<file path="config.mk">
export PLATFORM = asap7
export DESIGN_NAME = alu_serial
export DESIGN_NICKNAME = d
export VERILOG_FILES = /design/src/rtl/alu_pkg.sv /design/src/rtl/alu_chunk.sv /design/src/rtl/alu_serial.sv
export SDC_FILE = /design/constraint.sdc
export NUM_CORES = 1
export LEC_CHECK = 0
export ABC_AREA = 0
export ABC_CLOCK_PERIOD_IN_PS = 790
export BUFFER_PORTS_ARGS = -buffer_cell BUFx4_ASAP7_75t_R
export CAP_MARGIN = 10
export CORE_MARGIN = 1.5
export CORE_UTILIZATION = 50
export CORNER = TC
export DETAILED_ROUTE_END_ITERATION = 16
export PLACE_DENSITY = 0.77
export SLEW_MARGIN = 20
export SYNTH_ARGS = -nofsm -noshare
export SYNTH_HDL_FRONTEND = slang
export SYNTH_SLANG_ARGS = --single-unit
</file>
<file path="constraint.sdc">
# times in ps, capacitances in fF
create_clock -name clk -period 790 [get_ports clk]
set_input_delay 237 -clock clk [delete_from_list [all_inputs] [get_ports clk]]
set_output_delay 237 -clock clk [all_outputs]
set_load 2 [all_outputs]
</file>
<file path="src/rtl/alu_pkg.sv">
// alu_pkg: shared types and decode helpers for the digit-serial ALU.
//   alu_cmd_e   - 3-bit operation code carried on the command port
//   alu_state_e - control FSM states
//   needs_invert() - operations that feed ~b into the adder (SUB, SLT)
//   is_arith()     - operations whose carry/overflow flags are meaningful
package alu_pkg;

  typedef enum logic [2:0] {
    ALU_ADD  = 3'd0,
    ALU_SUB  = 3'd1,
    ALU_XOR  = 3'd2,
    ALU_SLT  = 3'd3,
    ALU_AND  = 3'd4,
    ALU_NAND = 3'd5,
    ALU_NOR  = 3'd6,
    ALU_OR   = 3'd7
  } alu_cmd_e;

  typedef enum logic [1:0] {
    ST_IDLE = 2'd0,
    ST_RUN  = 2'd1,
    ST_DONE = 2'd2
  } alu_state_e;

  function automatic logic needs_invert(alu_cmd_e cmd);
    return (cmd == ALU_SUB) || (cmd == ALU_SLT);
  endfunction

  function automatic logic is_arith(alu_cmd_e cmd);
    return (cmd == ALU_ADD) || (cmd == ALU_SUB) || (cmd == ALU_SLT);
  endfunction

endpackage

</file>
<file path="src/rtl/alu_chunk.sv">
// alu_chunk: combinational CHUNK-bit ALU slice, reused every cycle by the
// serial top.
//   a, b     - operand chunks (b raw; inverted internally for the adder)
//   cin      - carry into this chunk
//   invert   - feed ~b to the adder (SUB/SLT)
//   command  - operation select
//   res      - chunk result (sum for arithmetic ops, bitwise op otherwise)
//   cout     - carry out of the chunk adder
//   sum_msb  - top bit of the chunk sum (sign bit on the last chunk)
module alu_chunk
  import alu_pkg::*;
#(
  parameter int CHUNK = 8
) (
  input  logic [CHUNK-1:0] a,
  input  logic [CHUNK-1:0] b,
  input  logic             cin,
  input  logic             invert,
  input  alu_cmd_e         command,
  output logic [CHUNK-1:0] res,
  output logic             cout,
  output logic             sum_msb
);

  logic [CHUNK-1:0] bx;
  logic [CHUNK:0]   sum;

  always_comb begin
    bx      = b ^ {CHUNK{invert}};
    sum     = {1'b0, a} + {1'b0, bx} + {{CHUNK{1'b0}}, cin};
    cout    = sum[CHUNK];
    sum_msb = sum[CHUNK-1];
    res     = sum[CHUNK-1:0];
    // Bitwise operations deliberately use the raw b, not the adder input.
    case (command)
      ALU_XOR:  res = a ^ b;
      ALU_AND:  res = a & b;
      ALU_NAND: res = ~(a & b);
      ALU_NOR:  res = ~(a | b);
      ALU_OR:   res = a | b;
      default:  res = sum[CHUNK-1:0];
    endcase
  end

endmodule

</file>
<file path="src/rtl/alu_serial.sv">
// alu_serial: digit-serial WIDTH-bit ALU, CHUNK bits per cycle, LSB chunk first.
//   clk, reset          - clock, asynchronous active-high reset
//   in_valid/in_ready   - request handshake (in_ready only in IDLE)
//   command, a, b       - operation and two's-complement operands, sampled on accept
//   out_valid/out_ready - result handshake (out_valid only in DONE)
//   result              - operation result (SLT: 0 or 1)
//   carryout, overflow  - final adder carry / signed overflow (0 for logic ops)
//   zero                - result == 0
// Result and flags only change on the final RUN edge and on reset.
module alu_serial
  import alu_pkg::*;
#(
  parameter int WIDTH = 32,
  parameter int CHUNK = 8
) (
  input  logic             clk,
  input  logic             reset,
  input  logic             in_valid,
  output logic             in_ready,
  input  logic [2:0]       command,
  input  logic [WIDTH-1:0] a,
  input  logic [WIDTH-1:0] b,
  output logic             out_valid,
  input  logic             out_ready,
  output logic [WIDTH-1:0] result,
  output logic             carryout,
  output logic             overflow,
  output logic             zero
);

  localparam int NCHUNK = WIDTH / CHUNK;
  localparam int CW     = $clog2(NCHUNK) + 1;
  localparam logic [CW-1:0] LAST = CW'(NCHUNK - 1);

  function automatic logic signed_ovf(logic a_msb, logic bx_msb, logic s_msb);
    return (a_msb == bx_msb) && (s_msb != a_msb);
  endfunction

  alu_state_e state_q, state_d;
  logic       accept;

  logic [CW-1:0]           cnt_q;
  logic                    carry_q;
  logic                    nz_q;
  alu_cmd_e                cmd_q;
  logic signed [WIDTH-1:0] a_q, b_q;
  logic [WIDTH-1:0]        wrk_q;

  logic             last, inv, arith, ovf, slt_bit, zero_fin;
  logic [CHUNK-1:0] a_k, b_k, ch_res;
  logic             ch_cout, ch_msb;
  logic [WIDTH-1:0] res_full, res_fin;

  // Control FSM
  always_ff @(posedge clk or posedge reset) begin
    if (reset) state_q <= ST_IDLE;
    else       state_q <= state_d;
  end

  always_comb begin
    state_d   = state_q;
    in_ready  = 1'b0;
    out_valid = 1'b0;
    case (state_q)
      ST_IDLE: begin
        in_ready = 1'b1;
        if (in_valid) state_d = ST_RUN;
      end
      ST_RUN: begin
        if (last) state_d = ST_DONE;
      end
      ST_DONE: begin
        out_valid = 1'b1;
        if (out_ready) state_d = ST_IDLE;
      end
      default: state_d = ST_IDLE;
    endcase
  end

  assign accept = in_valid && in_ready;
  assign last   = (cnt_q == LAST);

  // Chunk slice and final-result assembly
  always_comb begin
    inv   = needs_invert(cmd_q);
    arith = is_arith(cmd_q);
    a_k   = a_q[int'(cnt_q)*CHUNK +: CHUNK];
    b_k   = b_q[int'(cnt_q)*CHUNK +: CHUNK];
  end

  alu_chunk #(.CHUNK(CHUNK)) u_chunk (
    .a       (a_k),
    .b       (b_k),
    .cin     (carry_q),
    .invert  (inv),
    .command (cmd_q),
    .res     (ch_res),
    .cout    (ch_cout),
    .sum_msb (ch_msb)
  );

  always_comb begin
    // ch_msb is the sign bit only on the last chunk; ovf is consumed only then.
    ovf      = signed_ovf(a_q[WIDTH-1], b_q[WIDTH-1] ^ inv, ch_msb);
    slt_bit  = ch_msb ^ ovf;
    res_full = wrk_q;
    res_full[int'(cnt_q)*CHUNK +: CHUNK] = ch_res;
    if (cmd_q == ALU_SLT) begin
      res_fin  = {{(WIDTH-1){1'b0}}, slt_bit};
      zero_fin = ~slt_bit;
    end else begin
      res_fin  = res_full;
      zero_fin = ~(nz_q | (|ch_res));
    end
  end

  // Operand and working registers: data only, not reset
  always_ff @(posedge clk) begin
    if (accept) begin
      cmd_q <= alu_cmd_e'(command);
      a_q   <= a;
      b_q   <= b;
    end
    if (state_q == ST_RUN) wrk_q[int'(cnt_q)*CHUNK +: CHUNK] <= ch_res;
  end

  // Counter, carry/nonzero state and visible outputs
  always_ff @(posedge clk or posedge reset) begin
    if (reset) begin
      cnt_q    <= '0;
      carry_q  <= 1'b0;
      nz_q     <= 1'b0;
      result   <= '0;
      carryout <= 1'b0;
      overflow <= 1'b0;
      zero     <= 1'b0;
    end else if (accept) begin
      cnt_q   <= '0;
      carry_q <= needs_invert(alu_cmd_e'(command));
      nz_q    <= 1'b0;
    end else if (state_q == ST_RUN) begin
      carry_q <= ch_cout;
      nz_q    <= nz_q | (|ch_res);
      if (last) begin
        cnt_q    <= '0;
        result   <= res_fin;
        carryout <= arith & ch_cout;
        overflow <= arith & ovf;
        zero     <= zero_fin;
      end else begin
        cnt_q <= cnt_q + 1'b1;
      end
    end
  end

endmodule
</file>
==> results of run 1 <==
## critical path, stage by stage (launching register included)
cell and delay, ps:
DFFASRHQNx1 69, BUFx6f 37, OR2x2 34, OAI21x1 8
AO21x1 36, AND2x2 28, XNOR2x2 36, FAx1 41
INVx1 24, FAx1 45, XNOR2x2 47, XNOR2x2 29
XNOR2x2 34, AO221x1 44, OR5x1 48, OR5x1 54
AOI221x1 19
## logic make-up after synthesis
logic type               Yosys count  share of synthesized area
AO/OA/AOI/OAI                    273                      0.282
AND/OR/NAND/NOR                  258                      0.212
flip-flops                       133                      0.389
buffers and inverters            125                     0.0685
XOR/XNOR                          25                     0.0368
adder cells (fa/ha/maj)            8                     0.0109
other                              1                   0.000400
## cells in the mapped netlist (all sizes together), types with 11 or more instances
library cell	number
OA211	32
NOR2	84
OR3	19
DFFHQN	91
AOI21	12
AND2	31
BUF	58
OR2	18
OA21	34
INV	67
NAND2	77
XNOR2	24
AND3	14
AO22	11
DFFASRHQN	42
AO21	107
OAI21	32
## registers in the layout (all words and copies together) (netlist names), 2 cells and up
signal   flops
wrk_q       24
b_q         32
a_q         32
state_q      2
cnt_q        3
cmd_q        3
result      32
## metal layers
| layer | vias to the layer above | wire, um | track usage |
|---|---|---|---|
| M3 | 437 | 1020 | 0.158 |
| M2 | 4101 | 915 | 0.202 |
| M1 | 3001 | - | - |
| M5 | 0 | 69 | 0.0275 |
| M4 | 72 | 216 | 0.0291 |
| M6 | 0 | 0 | 0 |
| M7 | - | 0 | 0 |
## stage by stage
stage | util | cell area, sq um | cells
final | 0.594 | 128 | 1064
after global routing | 0.594 | 128 | 1064
after CTS | 0.594 | 128 | 1064
after detailed placement | 0.566 | 122 | 1032
after global placement | 0.566 | 122 | 1032
after floorplan | - | 111 | 864
## final cells by class
cell class / instances / area (sq um) / share of cell area
Timing Repair Buffer: 118 / 11.9 / 0.0936
Multi-Input combinational cell: 564 / 59.3 / 0.464
Clock buffer: 18 / 3.44 / 0.0270
Clock inverter: 14 / 2.52 / 0.0198
Tie cell: 42 / 1.84 / 0.0144
Sequential cell: 133 / 42.5 / 0.333
Inverter: 67 / 3.00 / 0.0235
Tap cell: 108 / 3.15 / 0.0247
## worst min path at each step
stage                     slack, ps       start  depth (start not counted)    endpoint
after floorplan                  55    carryout                          1    carryout
after global placement           56  result[12]                          1  result[12]
after detailed placement         57  result[11]                          1  result[11]
after CTS                        56  result[11]                          1  result[11]
after global routing             58  result[11]                          1  result[11]
final                            56  result[11]                          1  result[11]
==> results.py, run 1 <==
metrics = {
    "status": {
        "status": "complete, no violations",
    },
    "drt": {
        "routed_wl_um": 2220,
        "via_per_inst": 7.15,
        "drc": 0,
        "dr_total_vias": 7611,
        "ant_nets": 0,
        "post_drt_wl_per_cell_um": 2.08,
        "drt_iter0_drc": 190,
        "first_pass_iters": 4,
    },
    "floorplanning": {
        "io_pins": 108,
        "core-area_sq_um": 215,
        "die_h_um": 17.8,
        "dieWidth_um": 17.8,
        "start_util": 0.508,
        "rows": 54,
        "dieArea_sq_um": 316,
    },
    "synth": {
        "ys_seq_area_frac": 0.389,
        "synth.ff_latch_count": 133,
        "yosys_warnings": 1,
        "yosysTopAreaCell": "DFFHQNx1",
        "synth-async-reset-ratio": 0.316,
        "synth.lib_cells_used.distinct": 47,
        "synth_top_area_frac": 0.243,
        "syn_inst": 823,
        "synth_ff_type": "DFFHQNx1",
        "postSynthAreaPerCell_sq_um": 0.133,
        "syn-cell-area_sq_um": 109,
        "synth.area.top_cells": "DFFHQNx1 24%, DFFASRHQNx1 15%, AO21x1 8.6%",
    },
    "cts": {
        "cts_tree": "done",
        "cts_setup_buffers": 0,
        "cts_buffer_depth": 2,
        "cts_resized": 0,
        "cts.clk_slew.worst_paths_ps": 16,
        "root_buffer": "BUFx4",
        "clock_sinks": 133,
        "clock_latency_ps": 85,
        "ctsHoldBuffers": 0,
        "numCtsBuffers": 17,
        "cts_max_level": 4,
    },
    "layout": {
        "num-fill-cells": 1097,
        "drive_gt1_frac": 0.327,
        "layout.nets": 1016,
        "mostFrequentLayoutCells": "108 x BUFx4, 107 x AO21x1, 91 x DFFHQNx1",
        "final_common_cell": "BUFx4",
        "num_antenna_cells": 0,
        "area_growth_pct": 16.8,
    },
    "sta": {
        "maxSlewViolCount": 0,
        "fin_setup_tns_ps": 0,
        "finalSetupViolations": 0,
        "max_freq_mhz": 1510,
        "timing.final.crit_share": 0.838,
        "skew_ps": 5.51,
        "slew_headroom": 0.282,
        "worstMarginPinSlew_ps": 230,
        "fin_hold_ws_ps": 56.0,
        "setup_ws_ps": 128,
        "hold_viol_final": 0,
        "rsz0062_at_grt": "false",
        "fin_crit_ps": 662,
    },
    "place": {
        "dp_hpwl_um": 1660,
        "portBuffers": 107,
        "place_ws_ps": 138,
        "gp_congestion": 0.570,
    },
    "worst_setup_path": {
        "cp_data_arrival_time_ps": 723,
        "crit_path_start_kind": "register",
        "path_max_fanout": 38,
        "crit_path_end": "zero",
        "path_class": "register to register",
        "setup.worst_path.start": "cnt_q[1]",
        "timing.rr.start": "cnt_q[1]",
        "worst_ep_required_time_ps": 851,
        "crit_path_end_kind": "register",
        "r2r_cells": 16,
        "worstReg2RegEnd": "zero",
        "r2r_slack_ps": 128,
    },
    "global_route": {
        "track_usage": 0.0846,
        "grt_pass1_vias": 6918,
        "grt_pass1_wl_um": 3510,
        "grt_overflow": 0,
        "grt_start_max_net_pins": 43,
    },
    "worst_hold_path": {
        "min_path_type": "register to register",
    },
    "run": {
        "max_cap_viol_count": 0,
    },
}
Power of run 1 is left out: the tool's default activity adds up to more than one toggle a clock period on the data nets, which glitch-free logic cannot reach.
==> run 2, diff against run 1 <==
--- a/config.mk
+++ b/config.mk
@@ -6,7 +6,7 @@
 export NUM_CORES = 1
 export LEC_CHECK = 0
 export ABC_AREA = 0
-export ABC_CLOCK_PERIOD_IN_PS = 790
+export ABC_CLOCK_PERIOD_IN_PS = 650
 export BUFFER_PORTS_ARGS = -buffer_cell BUFx4_ASAP7_75t_R
 export CAP_MARGIN = 10
 export CORE_MARGIN = 1.5
==> constraint.sdc (replaced) <==
# times in ps, capacitances in fF
create_clock -name clk -period 650 [get_ports clk]
set_input_delay 195 -clock clk [delete_from_list [all_inputs] [get_ports clk]]
set_output_delay 195 -clock clk [all_outputs]
set_load 2 [all_outputs]
==> run 2 against run 1 <==
Non-clock buffer count is 4 higher. Core utilization is 0.22 points higher. Register-to-register slack worse by 100 ps. Sequential cell count stayed put. Sequential share of layout area is 0.12 points lower. Via count is 1.4% higher. Critical path type unchanged. Highest routed layer unchanged.
==> results.py, run 2 (synthesis gave the netlist of run 1 again) <==
metrics = {
    "cts": {
        "root_buffer": "BUFx4",
        "cts_max_level": 4,
        "ctsHoldBuffers": 0,
        "cts_setup_buffers": 0,
        "cts_tree": "done",
        "clock_sinks": 133,
        "numCtsBuffers": 17,
        "cts.clk_slew.worst_paths_ps": 17,
        "cts_buffer_depth": 2,
        "clock_latency_ps": 87,
    },
    "global_route": {
        "track_usage": 0.0857,
        "grt_pass1_wl_um": 3550,
        "grt_start_max_net_pins": 126,
        "grt_overflow": 0,
        "grt_pass1_vias": 6882,
    },
    "place": {
        "gp_congestion": 0.556,
        "dp_hpwl_um": 1690,
        "portBuffers": 107,
    },
    "drt": {
        "routed_wl_um": 2250,
        "via_per_inst": 7.23,
        "ant_nets": 0,
        "first_pass_iters": 4,
        "drt_iter0_drc": 197,
        "post_drt_wl_per_cell_um": 2.10,
        "drc": 0,
        "dr_total_vias": 7718,
    },
    "worst_setup_path": {
        "crit_path_end_kind": "register",
        "worstReg2RegEnd": "zero",
        "timing.rr.start": "cnt_q[1]",
        "crit_path_max_incr_delay_ps": 83,
        "worst_ep_required_time_ps": 711,
        "crit_top_cell": "XNOR2x2",
        "crit_chain": "BUFx4f -> NAND2x1 -> OA211x2 -> AO21x1 -> NAND2x1 -> FAx1 -> INVx1 -> FAx1 -> XNOR2x2 -> XNOR2x2 -> XNOR2x2 -> AO221x1 -> OR5x1 -> OR5x1 -> AOI221x1",
        "setup.worst_path.start": "cnt_q[1]",
        "slowest_stage": "DFFASRHQNx1",
        "crit_path_start_kind": "register",
        "path_class": "register to register",
        "r2r_slack_ps": 27,
        "r2r_cells": 15,
        "cp_data_arrival_time_ps": 684,
        "path_max_fanout": 25,
    },
    "worst_hold_path": {
        "hold_depth": 1,
        "min_to": "result[12]",
        "min-delay-start": "result[12]",
        "min_path_type": "register to register",
    },
    "layout": {
        "mostFrequentLayoutCells": "108 x BUFx4, 106 x AO21x1, 91 x DFFHQNx1",
        "layout.nets": 1020,
        "num_antenna_cells": 0,
        "final_common_cell": "BUFx4",
        "reg.largest.list": "a_q x32, b_q x32, result x32",
        "drive_gt1_frac": 0.331,
        "area_growth_pct": 17.3,
    },
    "sta": {
        "rsz0062_at_grt": "false",
        "fin_setup_tns_ps": 0,
        "max_freq_mhz": 1600,
        "finalSetupViolations": 0,
        "hold_viol_final": 0,
        "worstMarginPinSlew_ps": 274,
        "timing.final.crit_share": 0.959,
        "skew_ps": 7.36,
        "slew_headroom": 0.144,
        "fin_crit_ps": 623,
        "maxSlewViolCount": 0,
    },
    "floorplanning": {
        "die_h_um": 17.8,
        "dieWidth_um": 17.8,
        "io_pins": 108,
        "dieArea_sq_um": 316,
        "rows": 54,
        "start_util": 0.508,
        "core-area_sq_um": 215,
    },
    "status": {
        "status": "complete, no violations",
    },
    "run": {
        "max_cap_viol_count": 0,
    },
}
-- run 2: cell count changes in the layout (fill, tap and decap cells not counted), moves of 2 or more --
cell	before	now
BUFx3	10	12
BUFx4f	0	2
INVx6	1	4
CKINVDCx6p67	4	2
-- run 2: worst max path at each step --
| stage | end | slack, ps | cells past startpoint |
|---|---|---|---|
| 2_1_floorplan | zero | 3 | 17 |
| 3_3_place_gp | zero | 36 | 15 |
| 3_5_place_dp | zero | 29 | 15 |
| 4_1_cts | zero | 23 | 15 |
| 5_1_grt | zero | 4 | 15 |
| 6_report | zero | 27 | 15 |
-- run 2: worst max-delay path, delay by kind of cell, from the launching register on --
kind            cells  cell delay (ps)
xor+xnor            3              109
fa+ha+maj           2               94
simple gates        4              131
compound gates      4              105
flops               1               83
buf+inv             2               74
-- run 2: what timing repair did --
action                                  in CTS  in global routing
hold endpoints to repair                     0                  0
resized for setup                            0                  1
endpoints found under the setup margin       0                  1
-- run 2: layout make-up --
type,instances,area [sq um]
Clock buffer,19,3.92
Clock inverter,13,2.01
Fill cell,1099,86.8
Inverter,67,3.00
Multi-Input combinational cell,564,59.3
Sequential cell,133,42.5
Tap cell,108,3.15
Tie cell,42,1.84
Timing Repair Buffer,122,12.4
-- run 2: per-stage QoR --
stage / setup WS, ps / cell area (sq um) / hold slack [ps] / std cells / util
5_1_grt: 4.49 / 128 / 57.4 / 1068 / 0.596
3_3_place_gp: 36.1 / 122 / 56.4 / 1036 / 0.568
4_1_cts: 22.8 / 128 / 56.3 / 1068 / 0.596
2_1_floorplan: 2.82 / 111 / 54.8 / 864 / -
3_5_place_dp: 28.5 / 122 / 56.7 / 1036 / 0.568
6_report: 26.7 / 128 / 55.7 / 1068 / 0.596
-- run 2: per-layer routing --
| layer | track usage | routed length, um | vias to the layer above | part of all wire |
|---|---|---|---|---|
| M1 | - | - | 3010 | - |
| M2 | 0.202 | 901 | 4207 | 0.40 |
| M3 | 0.164 | 1060 | 439 | 0.47 |
| M4 | 0.0334 | 235 | 62 | 0.10 |
| M5 | 0.0207 | 52 | 0 | 0.023 |
| M6 | 0 | 0 | 0 | 0 |
| M7 | 0 | 0 | - | 0 |
Power of run 2 is left out for the same reason.
==> run 3, diff against run 2 <==
--- a/config.mk
+++ b/config.mk
@@ -13,7 +13,8 @@
 export CORE_UTILIZATION = 50
 export CORNER = TC
 export DETAILED_ROUTE_END_ITERATION = 16
-export PLACE_DENSITY = 0.77
+export PLACE_DENSITY_LB_ADDON = 0.2
+export SETUP_SLACK_MARGIN = 5.0
 export SLEW_MARGIN = 20
 export SYNTH_ARGS = -nofsm -noshare
 export SYNTH_HDL_FRONTEND = slang
==> run 3 against run 2 <==
Maximum frequency is essentially flat. Hold slack about the same. Cell count up 0.28%. Core utilization is 0.42 points higher. Global-route usage up 0.095 points. Register-to-register slack about the same. First-iteration DRC count shrank 0.51%. Sequential cell count unchanged. Wire length grew 0.89%. Critical endpoint unchanged.
==> results.py, run 3 (synthesis gave the netlist of run 1 again) <==
metrics = {
    "global_route": {
        "m3_usage": 0.165,
        "grt_overflow": 0,
        "grtUsagem2": 0.208,
        "grt_use_m4": 0.0312,
        "track_usage": 0.0866,
        "grt_start_max_net_pins": 43,
        "grt_pass1_wl_um": 3600,
        "grt_pass1_vias": 6946,
        "top_usage_layer": "M2",
    },
    "worst_setup_path": {
        "crit_path_start_kind": "register",
        "path_max_fanout": 20,
        "worstReg2RegEnd": "zero",
        "crit_path_end_kind": "register",
        "r2r_slack_ps": 27,
        "cp_data_arrival_time_ps": 680,
        "path_class": "register to register",
        "worst_ep_required_time_ps": 707,
        "setup.worst_path.start": "cnt_q[1]",
        "crit_path_end": "zero",
        "timing.rr.start": "cnt_q[1]",
        "r2r_cells": 15,
    },
    "cts": {
        "numCtsBuffers": 17,
        "clock_sinks": 133,
        "clock_latency_ps": 90,
        "cts_buffer_depth": 2,
        "root_buffer": "BUFx4",
        "cts.clk_slew.worst_paths_ps": 16,
        "cts_max_level": 4,
        "cts_tree": "done",
        "ctsHoldBuffers": 0,
    },
    "sta": {
        "worstMarginPinSlew_ps": 211,
        "max_freq_mhz": 1600,
        "timing.final.crit_share": 0.959,
        "fin_crit_ps": 623,
        "rsz0062_at_grt": "false",
        "slew_headroom": 0.340,
        "fin_setup_tns_ps": 0,
        "maxSlewViolCount": 0,
        "skew_ps": 12.6,
        "hold_viol_final": 0,
        "finalSetupViolations": 0,
    },
    "drt": {
        "first_pass_iters": 4,
        "via_per_inst": 7.06,
        "drt_iter0_drc": 196,
        "routed_wl_um": 2270,
        "dr_total_vias": 7561,
        "drc": 0,
        "ant_nets": 0,
        "post_drt_wl_per_cell_um": 2.12,
    },
    "floorplanning": {
        "start_util": 0.508,
        "die_h_um": 17.8,
        "dieArea_sq_um": 316,
        "core-area_sq_um": 215,
        "dieWidth_um": 17.8,
        "rows": 54,
        "io_pins": 108,
    },
    "layout": {
        "num-fill-cells": 1161,
        "drive_gt1_frac": 0.333,
        "layout.nets": 1023,
        "num_antenna_cells": 0,
        "post-route-util": 0.600,
        "mostFrequentLayoutCells": "108 x BUFx4, 106 x AO21x1, 91 x DFFHQNx1",
        "final_cell_area_sq_um": 129,
        "area_growth_pct": 18.1,
        "reg.largest.list": "a_q x32, b_q x32, result x32",
        "final_common_cell": "BUFx4",
    },
    "worst_hold_path": {
        "min_path_type": "register to register",
    },
    "run": {
        "max_cap_viol_count": 0,
    },
    "place": {
        "portBuffers": 107,
        "placed_cell_area_sq_um": 122,
        "gp_congestion": 0.554,
        "dp_hpwl_um": 1710,
    },
    "status": {
        "status": "complete, no violations",
    },
}
-- run 3: per-stage QoR --
step | setup WS [ps] | hold slack (ps) | cells
detailed placement | 24.7 | 56.8 | 1038
global placement | 34.7 | 56.4 | 1038
finish | 26.9 | 55.7 | 1071
floorplan | 5.89 | 54.8 | 864
global route | 8.85 | 57.5 | 1071
CTS | 15.0 | 56.4 | 1070
-- run 3: timing repair --
| action | 4_1_cts | 5_1_grt |
|---|---|---|
| endpoints found under the setup margin | 0 | 2 |
| setup buffers | 0 | 1 |
| resized for setup | 0 | 0 |
-- run 3: how the worst min path moves through the flow --
stage          startpoint          to  slack (ps)  cells after the start
2_1_floorplan    carryout    carryout          55                      1
3_5_place_dp   result[14]  result[14]          57                      1
6_report        result[9]   result[9]          56                      1
5_1_grt        result[11]  result[11]          58                      1
4_1_cts         result[9]   result[9]          56                      1
3_3_place_gp    result[9]   result[9]          56                      1
-- run 3: cell type report --
cell class / instances / area (sq um) / share of cell area
Tie cell: 42 / 1.84 / 0.0142
Multi-Input combinational cell: 564 / 59.3 / 0.460
Tap cell: 108 / 3.15 / 0.0244
Clock inverter: 9 / 1.30 / 0.0101
Clock buffer: 23 / 5.31 / 0.0411
Inverter: 67 / 3.00 / 0.0233
Sequential cell: 133 / 42.5 / 0.329
Timing Repair Buffer: 125 / 12.7 / 0.0982
-- run 3: metal layers --
metal,routed length (um),part of all wire
M2,949,0.42
M5,52,0.023
M4,200,0.088
M3,1070,0.47
M7,0,0
M6,0,0
-- run 3: worst max-delay path: stages (launching register included) --
cell	delay, ps
DFFASRHQNx1	78
INVx1	25
BUFx6f	32
OAI21x1	17
AO21x1	36
NAND2x1	20
FAx1	33
INVx1	22
FAx1	47
XNOR2x2	46
XNOR2x2	29
XNOR2x2	34
AO221x1	47
OR5x1	49
OR5x1	52
AOI221x1	18
Power of run 3 is left out for the same reason.
